--- src/rtl/square_attack_scanner.sv ---
// square_attack_scanner: multi-cycle check of whether a square is attacked by any piece of a given colour.
//   clk, rst        clock, asynchronous active-high reset
//   board           64 squares (index row*8+col), each {colour, piece[2:0]}
//                   colour 0=WHITE 1=BLACK; piece 0=EMPTY 1=PAWN 2=KNIGHT 3=BISHOP 4=ROOK 5=QUEEN 6=KING
//   target          square under test, sampled on accepted start
//   attacker_color  colour of attacking pieces, sampled on accepted start
//   start           request, accepted only while busy=0
//   busy            high from the cycle after acceptance through the done cycle
//   done            one-cycle completion pulse
//   attacked        attack_count is nonzero
//   attack_count    saturating number of attackers found
//   first_attacker  square of the first attacker in scan order, 0 if none
//   valid           target held a king of the defending colour at acceptance
module square_attack_scanner #(
    parameter int CNT_W = 4,
    parameter bit EARLY_EXIT = 1'b0
) (
    input  logic                  clk,
    input  logic                  rst,
    input  logic [63:0][3:0]      board,
    input  logic [5:0]            target,
    input  logic                  attacker_color,
    input  logic                  start,
    output logic                  busy,
    output logic                  done,
    output logic                  attacked,
    output logic [CNT_W-1:0]      attack_count,
    output logic [5:0]            first_attacker,
    output logic                  valid
);
    localparam logic [2:0] EMPTY = 3'd0, PAWN = 3'd1, KNIGHT = 3'd2, BISHOP = 3'd3;
    localparam logic [2:0] ROOK = 3'd4, QUEEN = 3'd5, KING = 3'd6;
    localparam logic [CNT_W-1:0] CNT_MAX = '1;

    typedef enum logic [1:0] {IDLE, SHORT, RAY, DONE} state_t;

    // Offsets are {drow, dcol} as 4-bit two's complement; a coordinate
    // stepped off the board always lands in 8..15, so "> 7" means off-board.
    function automatic logic [7:0] knight_off(input logic [2:0] i);
        case (i)
            3'd0: return 8'h21;
            3'd1: return 8'h12;
            3'd2: return 8'hF2;
            3'd3: return 8'hE1;
            3'd4: return 8'hEF;
            3'd5: return 8'hFE;
            3'd6: return 8'h1E;
            default: return 8'h2F;
        endcase
    endfunction

    // N, NE, E, SE, S, SW, W, NW: shared by king offsets and slide rays
    function automatic logic [7:0] dir_off(input logic [2:0] i);
        case (i)
            3'd0: return 8'h10;
            3'd1: return 8'h11;
            3'd2: return 8'h01;
            3'd3: return 8'hF1;
            3'd4: return 8'hF0;
            3'd5: return 8'hFF;
            3'd6: return 8'h0F;
            default: return 8'h1F;
        endcase
    endfunction

    function automatic logic [CNT_W-1:0] sat_add(input logic [CNT_W-1:0] a, input logic [4:0] b);
        logic [CNT_W+5:0] s;
        s = {6'd0, a} + {{(CNT_W+1){1'b0}}, b};
        return s > {6'd0, CNT_MAX} ? CNT_MAX : s[CNT_W-1:0];
    endfunction

    state_t     state;
    logic [5:0] tgt;
    logic       att_color;
    logic [2:0] dir, pr, pc;
    logic [3:0] tr, tc;

    assign tr = {1'b0, tgt[5:3]};
    assign tc = {1'b0, tgt[2:0]};
    assign attacked = |attack_count;

    // Short-range sources in priority order: 2 pawns, 8 knights, 8 kings
    logic [7:0]  soff [18];
    logic [3:0]  sr [18], sc [18];
    logic [17:0] hit;
    logic [4:0]  pop;
    logic [5:0]  first_hit;

    always_comb begin
        hit = '0;
        pop = '0;
        first_hit = '0;
        for (int i = 0; i < 18; i++) begin
            soff[i] = i < 2  ? {att_color ? 4'h1 : 4'hF, i == 0 ? 4'hF : 4'h1} :
                      i < 10 ? knight_off(3'(i - 2)) : dir_off(3'(i - 10));
            sr[i] = tr + soff[i][7:4];
            sc[i] = tc + soff[i][3:0];
            hit[i] = sr[i] <= 4'd7 && sc[i] <= 4'd7 &&
                     board[{sr[i][2:0], sc[i][2:0]}] == {att_color, i < 2 ? PAWN : i < 10 ? KNIGHT : KING};
            pop = pop + 5'(hit[i]);
        end
        for (int i = 17; i >= 0; i--)
            if (hit[i]) first_hit = {sr[i][2:0], sc[i][2:0]};
    end

    // One step along the current ray
    logic [7:0] rd;
    logic [3:0] nr, nc, np;
    logic [5:0] nsq;
    logic       ray_hit, ray_end;

    always_comb begin
        rd = dir_off(dir);
        nr = {1'b0, pr} + rd[7:4];
        nc = {1'b0, pc} + rd[3:0];
        nsq = {nr[2:0], nc[2:0]};
        np = board[nsq];
        ray_hit = nr <= 4'd7 && nc <= 4'd7 && np[3] == att_color &&
                  (np[2:0] == QUEEN || np[2:0] == (dir[0] ? BISHOP : ROOK));
        // an off-board first step still costs this cycle; the edge square ends the ray
        ray_end = nr > 4'd7 || nc > 4'd7 || np[2:0] != EMPTY ||
                  4'(nr + rd[7:4]) > 4'd7 || 4'(nc + rd[3:0]) > 4'd7;
    end

    always_ff @(posedge clk or posedge rst) begin
        if (rst) begin
            state <= IDLE;
            busy <= 1'b0;
            done <= 1'b0;
            attack_count <= '0;
            first_attacker <= '0;
            valid <= 1'b0;
            tgt <= '0;
            att_color <= 1'b0;
            dir <= '0;
            pr <= '0;
            pc <= '0;
        end else begin
            case (state)
                IDLE: begin
                    // busy still high here means this is the done cycle
                    if (busy) begin
                        busy <= 1'b0;
                        done <= 1'b0;
                    end else if (start) begin
                        busy <= 1'b1;
                        tgt <= target;
                        att_color <= attacker_color;
                        valid <= board[target] == {~attacker_color, KING};
                        attack_count <= '0;
                        first_attacker <= '0;
                        state <= SHORT;
                    end
                end
                SHORT: begin
                    attack_count <= sat_add(attack_count, pop);
                    first_attacker <= first_hit;
                    dir <= '0;
                    pr <= tgt[5:3];
                    pc <= tgt[2:0];
                    state <= EARLY_EXIT && |hit ? DONE : RAY;
                end
                RAY: begin
                    if (ray_hit) begin
                        attack_count <= sat_add(attack_count, 5'd1);
                        if (attack_count == '0) first_attacker <= nsq;
                    end
                    if ((EARLY_EXIT && ray_hit) || (ray_end && dir == 3'd7)) begin
                        state <= DONE;
                    end else if (ray_end) begin
                        dir <= dir + 3'd1;
                        pr <= tgt[5:3];
                        pc <= tgt[2:0];
                    end else begin
                        pr <= nr[2:0];
                        pc <= nc[2:0];
                    end
                end
                default: begin
                    done <= 1'b1;
                    state <= IDLE;
                end
            endcase
        end
    end
endmodule

--- config.mk ---
export PLATFORM = asap7
export DESIGN_NAME = square_attack_scanner
export DESIGN_NICKNAME = d
export VERILOG_FILES = /design/src/rtl/square_attack_scanner.sv
export SDC_FILE = /design/constraint.sdc
export NUM_CORES = 1
export LEC_CHECK = 0
export BUFFER_PORTS_ARGS = -buffer_cell BUFx4_ASAP7_75t_R
export CORE_MARGIN = 3
export CORE_UTILIZATION = 45
export CORNER = TC
export DETAILED_ROUTE_END_ITERATION = 12
export GPL_ROUTABILITY_DRIVEN = 0
export PLACE_DENSITY = 0.77
export SYNTH_ARGS = -nofsm -noshare
export SYNTH_HDL_FRONTEND = slang
export SYNTH_SLANG_ARGS = --single-unit
--- constraint.sdc ---
# times in ps, capacitances in fF
create_clock -name clk -period 1265 [get_ports clk]
set_clock_uncertainty 10 [all_clocks]
set_input_delay 63.25 -clock clk [delete_from_list [all_inputs] [get_ports clk]]
set_output_delay 63.25 -clock clk [all_outputs]
set_load 1 [all_outputs]
After elaboration in Yosys (flattened, before gate mapping)
Cells that the tools add are included.

storage, ports and cells
  memories = 0
  ROM bits = 0
  logic and storage cells = 274
  latch bits = 0
  output and inout port bits = 14
  bits in writable memories = 0
  bits in registers = 31

operators by class
  equality and inequality tests = 39
  $mul = 0
  multiplexer cells = 89
  bitwise logic cells = 3
  magnitude comparators = 39
  add/sub/neg operators = 33
  divide/modulo/power cells = 0
  reduce and logical (&&, ||, !) cells = 60
  shifts and indexed selects = 0

operators with widths
  cell                                                           number
  binary-select mux 4 bit (select 6 bit)                         20
  < comparator 6 x 7 -> 1 bit, second input constant             20
  two-way mux 6 bit                                              22
  two-way mux 4 bit                                              26
  equality test 4 bit                                            19
  adder 5 x 1 -> 5 bit                                           13
  case mux 8 bit (7 select lines)                                1
  <= comparator 4 x 3 -> 1 bit, second input constant            11
  logical AND 1 bit                                              40
  two-way mux 3 bit                                              7
  case mux 3 bit (2 select lines)                                3
  case mux 6 bit (3 select lines)                                1
  adder 3 x 4 -> 4 bit, second input constant                    4
  greater-than comparator 4 x 3 -> 1 bit, second input constant  4
  inequality test 2 bit, second input constant                   8
  equality test 3 bit, second input constant                     5
  adder 3 x 4 -> 4 bit                                           3
  case mux 4 bit (3 select lines)                                1
  AND reduction 3 bit                                            3
  adder 3 x 1 -> 4 bit, second input constant                    2
  adder 3 x 2 -> 4 bit, second input constant                    2
  adder 4 bit                                                    2
  adder 4 x 5 -> 6 bit                                           1
  equality test 3 x 2 -> 1 bit, second input constant            2
  other kinds (30)                                               43

Depth between registers and ports, before layout
Gate-level depths: netlist (run 1).

  word-level depth = 27
  gate-level depth with buffers = 31
  mapped depth without buffers = 27

Worst setup path after synthesis (run 1)
No wires, ideal clock.

  path type = register to register
  start point = register tgt[0]
  end point = register attack_count[3]
  arrival time = 1021.5 ps
  path slack = 214.6 ps
  stages on the path, launching flop included = 32
  clock period less this slack = 1050.4 ps
  data required time = 1236.1 ps
  cells stage by stage = DFFASRHQNx1 BUFx6f AND2x2 XNOR2x2 BUFx2 BUFx2 OR4x1 AND4x1 AND4x1 OR3x1 AND4x1 OAI21x1 AO21x1 BUFx2 INVx1 FAx1 INVx1 FAx1 FAx1 FAx1 INVx1 FAx1 FAx1 INVx1 FAx1 INVx1 FAx1 XOR2x2 XNOR2x2 OAI21x1 AOI21x1 OA22x2

between the ends
  cells in the longest elaborated chain, start to end = 26
  elaborated cells on any way between the ends = 120
  classes of those cells = add/sub: 22; order compare: 6; eq/ne: 18; mux: 38; reduce/logical: 36

RTL lines
  item                                                                 RTL line  RTL
  start, declared                                                      73        logic [5:0] tgt;
  start signal, assigned                                               147       tgt <= target;
  adder 3 x 4 -> 4 bit / adder 3 x 1 -> 4 bit (equally long branches)  97        sc[i] = tc + soff[i][3:0];
  binary-select mux 4 bit (select 6 bit)                               99        board[{sr[i][2:0], sc[i][2:0]}] == {att_color, i < 2 ? PAWN : i < 10 ? KNIGHT : KING};
  two-way mux 4 bit (implied by the code)                              99
  equality test 4 bit                                                  99
  logical AND 1 bit                                                    98        hit[i] = sr[i] <= 4'd7 && sc[i] <= 4'd7 &&
  adder 1 x 1 -> 2 bit                                                 100       pop = pop + 5'(hit[i]);
  adder 2 x 1 -> 3 bit                                                 100
  adder 3 x 1 -> 4 bit                                                 100
  adder 4 x 1 -> 5 bit                                                 100
  adder 5 x 1 -> 5 bit (12 in series)                                  100
  adder 5 x 1 -> 5 bit (*)                                             100
  adder 4 x 5 -> 6 bit (*)                                             68        s = {6'd0, a} + {{(CNT_W+1){1'b0}}, b};
  greater-than comparator 6 x 4 -> 1 bit                               69        return s > {6'd0, CNT_MAX} ? CNT_MAX : s[CNT_W-1:0];
  two-way mux 4 bit (*)                                                69
  case mux 4 bit (3 select lines) (*)                                  139       case (state)
  end signal, assigned                                                 156       attack_count <= sat_add(attack_count, pop);
  end signal, assigned                                                 165       attack_count <= sat_add(attack_count, 5'd1);
  end, declared                                                        27        output logic [CNT_W-1:0] attack_count,

Every way passes the cells marked *; elsewhere a longest branch is shown, timed or not. The select of a mux whose other input is x is not followed.
A chain may end at the register's enable or synchronous reset.

Final worst setup path (run 1)
  start point = register tgt[1]
  end point = register attack_count[3]

The elaborated chain is that of the path after synthesis.

==> out/qor.yml, run 1 <==
drt-total-wl_um: 13500
cp_slowest_cell: "FAx1"
setup.worst_path.start_class: "flip-flop"
syn_inst: 3236
path_clk_slew_ps: 14
relSlewSlack_pct: -21.0
tightest_slew_ps: 387
num_rows: 99
grt_max_degree: 280
core_sq_um: 725
syn_to_final_growth_pct: 6.30
crit_path_end_kind: "flip-flop"
min_period_ps: 1248
crit_type: "flip-flop to flip-flop"
yosysMostFrequentCell: "OA211x2"
start_util_pct: 45.8
drc: 0
finalSetupViolCount: 0
grt_pass1_vias: 29000
cts_made_buffers: 5
fin_setup_tns_ps: 0
synth_top_area_share_pct: 16.5
ys_ff_latch: 31
port_buffers: 279
final_nets: 3565
grt_usage_pct: 13.6
yosys_warnings: 1
die-area_sq_mm: 0.00110
maxCapViolations: 0
n_antenna_cell: 0
clock_tree.htree_level_count: 2
hold_class: "primary input to flip-flop"
cpPeakStageDelay_ps: 73
synth_ff_type: "DFFASRHQNx1"
violations: "slew limit"
worstPathArrival_ps: 1269
cts_tree: "done"
synth_largest_area_cell: "OA211x2"
layout-drive-gt1-share_pct: 42.9
outcome: "finished, violations left"
synth.top_cells.by_count: "OA211x2, NAND2x1, INVx1, BUFx2, AO21x1"
ys_types: 47
viasPerCell: 10.1
avgSynthCellArea_sq_um: 0.103
firstDrtPassIters: 6
clock-sinks: 31
rsz0062_at_grt: "no"
dp_hpwl_um: 10200
ys_async_sr_fraction_pct: 100
grt_pass1_wl_um: 18500
insertion_delay_ps: 49
period_share_pct: 98.6
final_hold_viol_count: 0
max_freq_mhz: 801
via_count: 35600
cp_max_fo: 185
drt_iter0_drc: 1622
final_max_slew_viol_count: 155
syn_area_sq_um: 332
cts.path.max_buffers: 2
seq_area_frac_synth_pct: 3.54
root_buffer: "BUFx8"
cp_data_required_time_ps: 1287
ant_nets: 0
synth_area_leaders: "OA211x2, NAND2x1, BUFx2, AO21x1, AO211x2"
die_x_um: 33.2
die_y_um: 33.2
io_pins: 280
grt-ovfl-total: 0
cpMostUsedCell: "FAx1"
wl_per_cell_um: 3.82
[timing repair]
item | CTS | global route
setup buffers | 0 | 1
hold buffers | 0 | 0
endpoints found under the hold margin | 0 | 0
resized for setup | 0 | 1
endpoints found under the setup margin | 0 | 4
[layout make-up]
type	instances	area, sq um
clock buffer	7	1.25
fill	3836	372
inverter	305	13.5
multi-input combinational	2574	282
sequential	31	11.8
tap	248	7.23
tie	31	1.36
timing repair buffer	335	35.7
[flip-flops by register name (all words and copies together), names as in the netlist, 2 cells and up]
| signal | cells |
|---|---|
| attack_count | 4 |
| state | 2 |
| dir | 3 |
| tgt | 6 |
| pr | 3 |
| first_attacker | 6 |
| pc | 3 |
[worst max-delay path: cells and delay by family, from the launching register on]
kind / cells / cell delay, ps
buf+inv: 7 / 186
compound gates: 6 / 151
simple gates: 6 / 219
xor+xnor: 2 / 62
flops: 1 / 73
fa+ha+maj: 8 / 410
[path summary, 6_finish.rpt]
check / from / to / slack (ps) / depth (start not counted)
min in group asynchronous: rst / done / 46 / 3
worst max register to register: tgt[1] / attack_count[3] / 17 / 29
worst max-delay path: tgt[1] / attack_count[3] / 17 / 29
worst min-delay path: target[5] / tgt[5] / 40 / 2
max in group asynchronous: rst / tgt[2] / 1168 / 3
worst min register to register: done / done / 51 / 1
[cell families after synthesis]
group | count (synthesis) | share of synthesized area, %
compound gates | 1172 | 44.6
xor+xnor | 44 | 2.13
fa+ha+maj | 17 | 1.02
buf+inv | 630 | 11.5
flops | 31 | 3.54
other cells | 1 | 0.0132
simple gates | 1341 | 37.2
[per-layer routing]
layer	share of wire [%]	global-route usage, %	routed length (um)
M2	26	26.8	3440
M3	44	25.4	5880
M4	23	8.79	3100
M5	7.3	5.56	986
M6	0.33	0.224	45
M7	0.16	0.181	21
[stage by stage]
step / hold WS (ps) / std cells / instance area [sq um] / util (%) / setup slack (ps)
6_report: 39.6 / 3531 / 353 / 48.7 / 17.3
5_1_grt: 38.5 / 3531 / 353 / 48.7 / 18.5
2_1_floorplan: 49.0 / 3266 / 333 / - / 215
4_1_cts: 38.8 / 3526 / 351 / 48.4 / 51.2
3_3_place_gp: 52.1 / 3519 / 350 / 48.3 / 61.8
3_5_place_dp: 52.4 / 3519 / 350 / 48.3 / 47.9
[cells in the final DEF (no fill, tap or decap), types with 8 or more instances in the layout]
master | Yosys | routed
OA211x2 | 470 | 470
NAND2x1 | 458 | 458
INVx1 | 302 | 300
BUFx4 | 0 | 279
AO21x1 | 225 | 225
OR3x1 | 219 | 219
AND2x2 | 194 | 194
AND4x1 | 114 | 114
OR4x1 | 108 | 108
OA21x2 | 100 | 100
AO211x2 | 84 | 84
AND3x1 | 79 | 79
OA33x2 | 60 | 60
OR2x2 | 54 | 54
NOR2x1 | 54 | 54
AOI211x1 | 49 | 49
BUFx3 | 28 | 40
XNOR2x2 | 37 | 37
OAI21x1 | 32 | 32
DFFASRHQNx1 | 31 | 31
TIEHIx1 | 1 | 31
AOI21x1 | 28 | 28
AO32x1 | 25 | 25
NAND3x1 | 20 | 20
AO22x1 | 17 | 17
AO221x1 | 16 | 16
FAx1 | 16 | 16
OR5x1 | 15 | 15
AND5x1 | 15 | 15
AO33x2 | 11 | 11
OA31x2 | 10 | 10
BUFx6f | 6 | 10
AO222x2 | 9 | 9
NOR3x1 | 9 | 9
AOI22x1 | 8 | 8
OA22x2 | 8 | 8
Power of run 1 is not shown: default switching activity piles up to over one toggle a cycle in this logic, so the estimate is an artifact.
==> run 2, diff against run 1 <==
- PLACE_DENSITY: 0.77 -> 0.66
==> run 2 against run 1 <==
Net effect: the run still ends with slew limit unresolved; global-route usage rose by 0.78 points; critical path type unchanged; maximum frequency decreased by 0.49%; hold slack better by 4.2 ps; clock-buffer cell count increased by 1; sequential share of layout area hardly changed.
==> out/qor.yml, run 2 (synthesis gave the netlist of run 1 again) <==
outcome: "finished, violations left"
violations: "slew limit"
cpPeakStageDelay_ps: 112  # +39 ps
grt_pass1_wl_um: 19300  # +4.5%
max_freq_mhz: 798  # -0.49%
place_inst: 3523  # +0.11%
cts_made_buffers: 5  # unchanged
hold_class: "primary input to flip-flop"
die_x_um: 33.2  # unchanged
grt_max_degree: 143  # -49%
wl_per_cell_um: 4.03  # +5.7%
syn_to_final_growth_pct: 6.44
worstRegToRegCells: 27  # -6.9%
port_buffers: 279  # unchanged
finalNonFillerCells: 3536  # +0.14%
crit_path_end_kind: "flip-flop"
holdPathStages: 2  # unchanged
layout_commonest_cell: "OA211x2"
drc: 0  # unchanged
final_hold_viol_count: 0  # unchanged
worst_slack_ps: 11.2  # -6.15 ps
period_share_pct: 99.1  # +0.49 points
hp-start: "target[5]"
clock-sinks: 31  # unchanged
maxCapViolations: 0  # unchanged
drt-total-wl_um: 14300  # +5.8%
cp_slowest_cell: "OA211x2"
holdPathEnd: "tgt[5]"
final_max_slew_viol_count: 109  # -30%
via_count: 36000  # +1.3%
reg_top3: "first_attacker (6), tgt (6), attack_count (4)"
core_sq_um: 725  # unchanged
holdWs_ps: 43.9  # +4.24 ps
tightest_slew_ps: 387  # -0.343 ps
cp_max_fo: 120  # -35%
grt_pass1_vias: 28700  # -1.2%
crit_type: "flip-flop to flip-flop"
cpMostUsedCell: "FAx1"
regToRegEndpoint: "attack_count[3]"
rrSetupSlack_ps: 11  # -6 ps
ant_nets: 0  # unchanged
firstDrtPassIters: 6  # unchanged
cts.path.max_buffers: 2  # unchanged
final_nets: 3569  # +0.11%
viasPerCell: 10.2  # +1.2%
min_period_ps: 1254  # +6.15 ps
insertion_delay_ps: 48  # about the same
cp_data_required_time_ps: 1285  # about the same
layout-drive-gt1-share_pct: 42.9  # +0.087 points
worstPathArrival_ps: 1274  # +5 ps
dp_slack_ps: 71.5  # +23.6 ps
fin_setup_tns_ps: 0  # unchanged
die-area_sq_mm: 0.00110  # unchanged
dp_hpwl_um: 10800  # +5.5%
clock_tree.htree_level_count: 2  # unchanged
layout_common_cells: "OA211x2, NAND2x1, INVx1"
path_clk_slew_ps: 15  # about the same
grt_usage_pct: 14.3  # +0.78 points
finalSetupViolCount: 0  # unchanged
drt_iter0_drc: 1339  # -17%
rr_startpoint: "tgt[0]"
rsz0062_at_grt: "no"
io_pins: 280  # unchanged
crit_path_start: "tgt[0]"
root_buffer: "BUFx8"
grt-ovfl-total: 0  # unchanged
n_fill_cell: 4114  # +7.2%
start_util_pct: 45.8  # unchanged
holdBufCountCts: 0  # unchanged
num_rows: 99  # unchanged
n_antenna_cell: 0  # unchanged
setup.worst_path.start_class: "flip-flop"
relSlewSlack_pct: -20.9  # +0.11 points
die_y_um: 33.2  # unchanged
cts_tree: "done"
==> run 2: cell count changes in the layout (fill, tap and decap cells not counted) <==
cell,previous run,this run
BUFx2,0,2
BUFx10,2,6
BUFx8,6,5
BUFx3,40,33
BUFx6f,10,20
BUFx16f,1,0
BUFx24,4,2
==> run 2: worst max path at each step <==
stage	to	cells after the start	slack, ps
after floorplan	attack_count[3]	31	215
after global placement	attack_count[3]	27	80
after detailed placement	attack_count[3]	27	72
after CTS	attack_count[3]	27	66
after global routing	attack_count[3]	27	3
final	attack_count[3]	27	11
==> run 2: cell type report <==
type                    instances  area [sq um]  share of cell area, %
tie cells                      31          1.36                  0.384
clock buffers                   8          1.22                  0.347
inverters                     305          13.5                   3.83
well taps                     248          7.23                   2.05
repair buffers                339          36.2                   10.2
flip-flops and latches         31          11.8                   3.33
multi-input cells            2574           282                   79.8
==> run 2: timing repair <==
action | 4_1_cts | 5_1_grt
endpoints found under the setup margin | 0 | 1
resized for setup | 0 | 1
setup buffers | 0 | 4
==> run 2: routing by layer <==
layer	track usage (%)	part of all wire [%]	routed length, um	vias up
M1	-	-	-	12200
M2	31.2	29	4190	18900
M3	26.3	43	6150	4429
M4	8.42	22	3100	535
M5	4.41	5.4	764	49
M6	0.164	0.36	52	6
M7	0	0.035	5	-
==> run 2: metrics by stage <==
stage / util, % / cell area [sq um]
final: 48.7 / 353
after detailed placement: 48.5 / 351
after CTS: 48.6 / 352
after global routing: 48.7 / 353
after floorplan: - / 333
after global placement: 48.5 / 351
==> run 2: critical path: cells and delay by family (launching register included) <==
kind,cells,cell delay [ps]
AO/OA/AOI/OAI,6,226
XOR/XNOR,2,63
adder cells (fa/ha/maj),8,425
buffers and inverters,7,201
flip-flops,1,64
AND/OR/NAND/NOR,4,138
Power of run 2 is left out for the same reason.
==> run 3, diff against run 2 <==
- SETUP_SLACK_MARGIN: default -> 15.0
==> run 3 against run 2 <==
Net effect: the run ends with slew limit, setup timing unresolved; sequential cell count stayed put; hold slack better by 0.54 ps; first-iteration DRC count fell by 3.6%; via count is 0.62% lower; die area stayed put; global-route usage did not move; non-clock buffer count stayed put.
==> out/qor.yml, run 3 (synthesis gave the netlist of run 1 again) <==
firstDrtPassIters: 6  # unchanged
cts_made_buffers: 5  # unchanged
grt-ovfl-total: 0  # unchanged
final_max_slew_viol_count: 115  # +5.5%
relSlewSlack_pct: -38.4  # -18 points
crit_path_end_kind: "flip-flop"
layout-drive-gt1-share_pct: 43.0  # about the same
outcome: "finished, violations left"
dr_wl_m3_um: 6160  # +0.16%
clock_tree.htree_level_count: 2  # unchanged
holdBufCountCts: 0  # unchanged
finalSetupViolCount: 1  # +1
setup.worst_path.start_class: "flip-flop"
holdWs_ps: 44.4  # +0.543 ps
grt_max_degree: 143  # unchanged
min_period_ps: 1269  # +14.7 ps
cts.path.max_buffers: 2  # unchanged
reg_top3: "first_attacker (6), tgt (6), attack_count (4)"
crit_buf_inv: 5  # -2
layout_common_cells: "OA211x2, NAND2x1, INVx1"
grt_pass1_vias: 28700  # unchanged
io_pins: 280  # unchanged
num_rows: 99  # unchanged
route.layer.m2.wl_um: 4200  # +0.12%
dr_wl_m4_um: 3100  # about the same
worst_slack_ps: -3.55  # -14.7 ps
die_x_um: 33.2  # unchanged
port_buffers: 279  # unchanged
start_util_pct: 45.8  # unchanged
worstPathArrival_ps: 1289  # +15 ps
cp_slowest_cell: "DFFASRHQNx1"
finalNonFillerCells: 3536  # unchanged
core_sq_um: 725  # unchanged
die_y_um: 33.2  # unchanged
ant_nets: 0  # unchanged
drt-total-wl_um: 14300  # about the same
drc: 0  # unchanged
grt_pass1_wl_um: 19300  # unchanged
crit_type: "flip-flop to flip-flop"
wl_per_cell_um: 4.03  # about the same
fin_setup_tns_ps: -3.55  # -3.55 ps
die-area_sq_mm: 0.00110  # unchanged
cpPeakStageDelay_ps: 90  # -22 ps
rsz0062_at_grt: "no"
max_freq_mhz: 788  # -1.2%
clock-sinks: 31  # unchanged
crit_family: "adder cells"
period_share_pct: 100  # +1.2 points
drt_iter0_drc: 1291  # -3.6%
final_hold_viol_count: 0  # unchanged
via_count: 35800  # -0.62%
fin_util_pct: 48.8  # about the same
insertion_delay_ps: 48  # about the same
cp_data_required_time_ps: 1285  # about the same
hold_class: "primary input to flip-flop"
syn_to_final_growth_pct: 6.46  # about the same
dp_hpwl_um: 10800  # unchanged
cp_max_fo: 142  # +18%
root_buffer: "BUFx8"
viasPerCell: 10.1  # -0.62%
cpMostUsedCell: "FAx1"
place_inst: 3523  # unchanged
final_nets: 3569  # unchanged
grt_usage_pct: 14.3  # unchanged
violations: "slew limit, setup timing"
n_antenna_cell: 0  # unchanged
path_clk_slew_ps: 15  # about the same
maxCapViolations: 0  # unchanged
cts_tree: "done"
tightest_slew_ps: 443  # +56.3 ps
layout_commonest_cell: "OA211x2"
## run 3: cell count changes in the layout (fill, tap and decap cells not counted)
cell / delta
AO21x2: +1
BUFx12f: +1
BUFx10: -1
AO21x1: -1
## run 3: what timing repair did
action                     4_1_cts  5_1_grt
setup endpoints to repair        0        1
resized for setup                0        3
setup buffers                    0        4
## run 3: area by class of cell
| cell class | instances | area (sq um) |
|---|---|---|
| fillers | 4113 | 371 |
| flip-flops and latches | 31 | 11.8 |
| clock buffers | 8 | 1.22 |
| tie cells | 31 | 1.36 |
| inverters | 305 | 13.5 |
| multi-input cells | 2574 | 282 |
| repair buffers | 339 | 36.2 |
| well taps | 248 | 7.23 |
## run 3: worst paths after layout
path,start,endpoint,slack (ps),cells past startpoint
setup reg to reg,tgt[1],attack_count[3],-4,26
min in group asynchronous,rst,done,48,3
max in group asynchronous,rst,tgt[3],1169,3
hold reg to reg,done,done,53,1
hold / removal,target[5],tgt[5],44,2
setup / recovery,tgt[1],attack_count[3],-4,26
## run 3: routing by layer
metal,up-vias,share of wire (%),GRT usage (%)
M7,-,0.035,0
M6,6,0.22,0.164
M3,4337,43,26.3
M5,28,5.3,4.41
M2,18800,29,31.2
M4,481,22,8.42
M1,12200,-,-
## run 3: worst reg2reg max path: cells and delay by family (launching register included)
family,cells,stage delay (ps)
AO/OA/AOI/OAI,7,181
XOR/XNOR,2,63
adder cells (fa/ha/maj),8,443
buffers and inverters,5,142
flip-flops,1,90
AND/OR/NAND/NOR,4,322
## run 3: stage by stage
| stage | area, sq um | setup slack (ps) |
|---|---|---|
| after global placement | 351 | 80.2 |
| final | 353 | -3.55 |
| after detailed placement | 351 | 71.5 |
| after CTS | 352 | 65.5 |
| after floorplan | 333 | 215 |
| after global routing | 353 | 15.3 |
Power of run 3 is left out for the same reason.
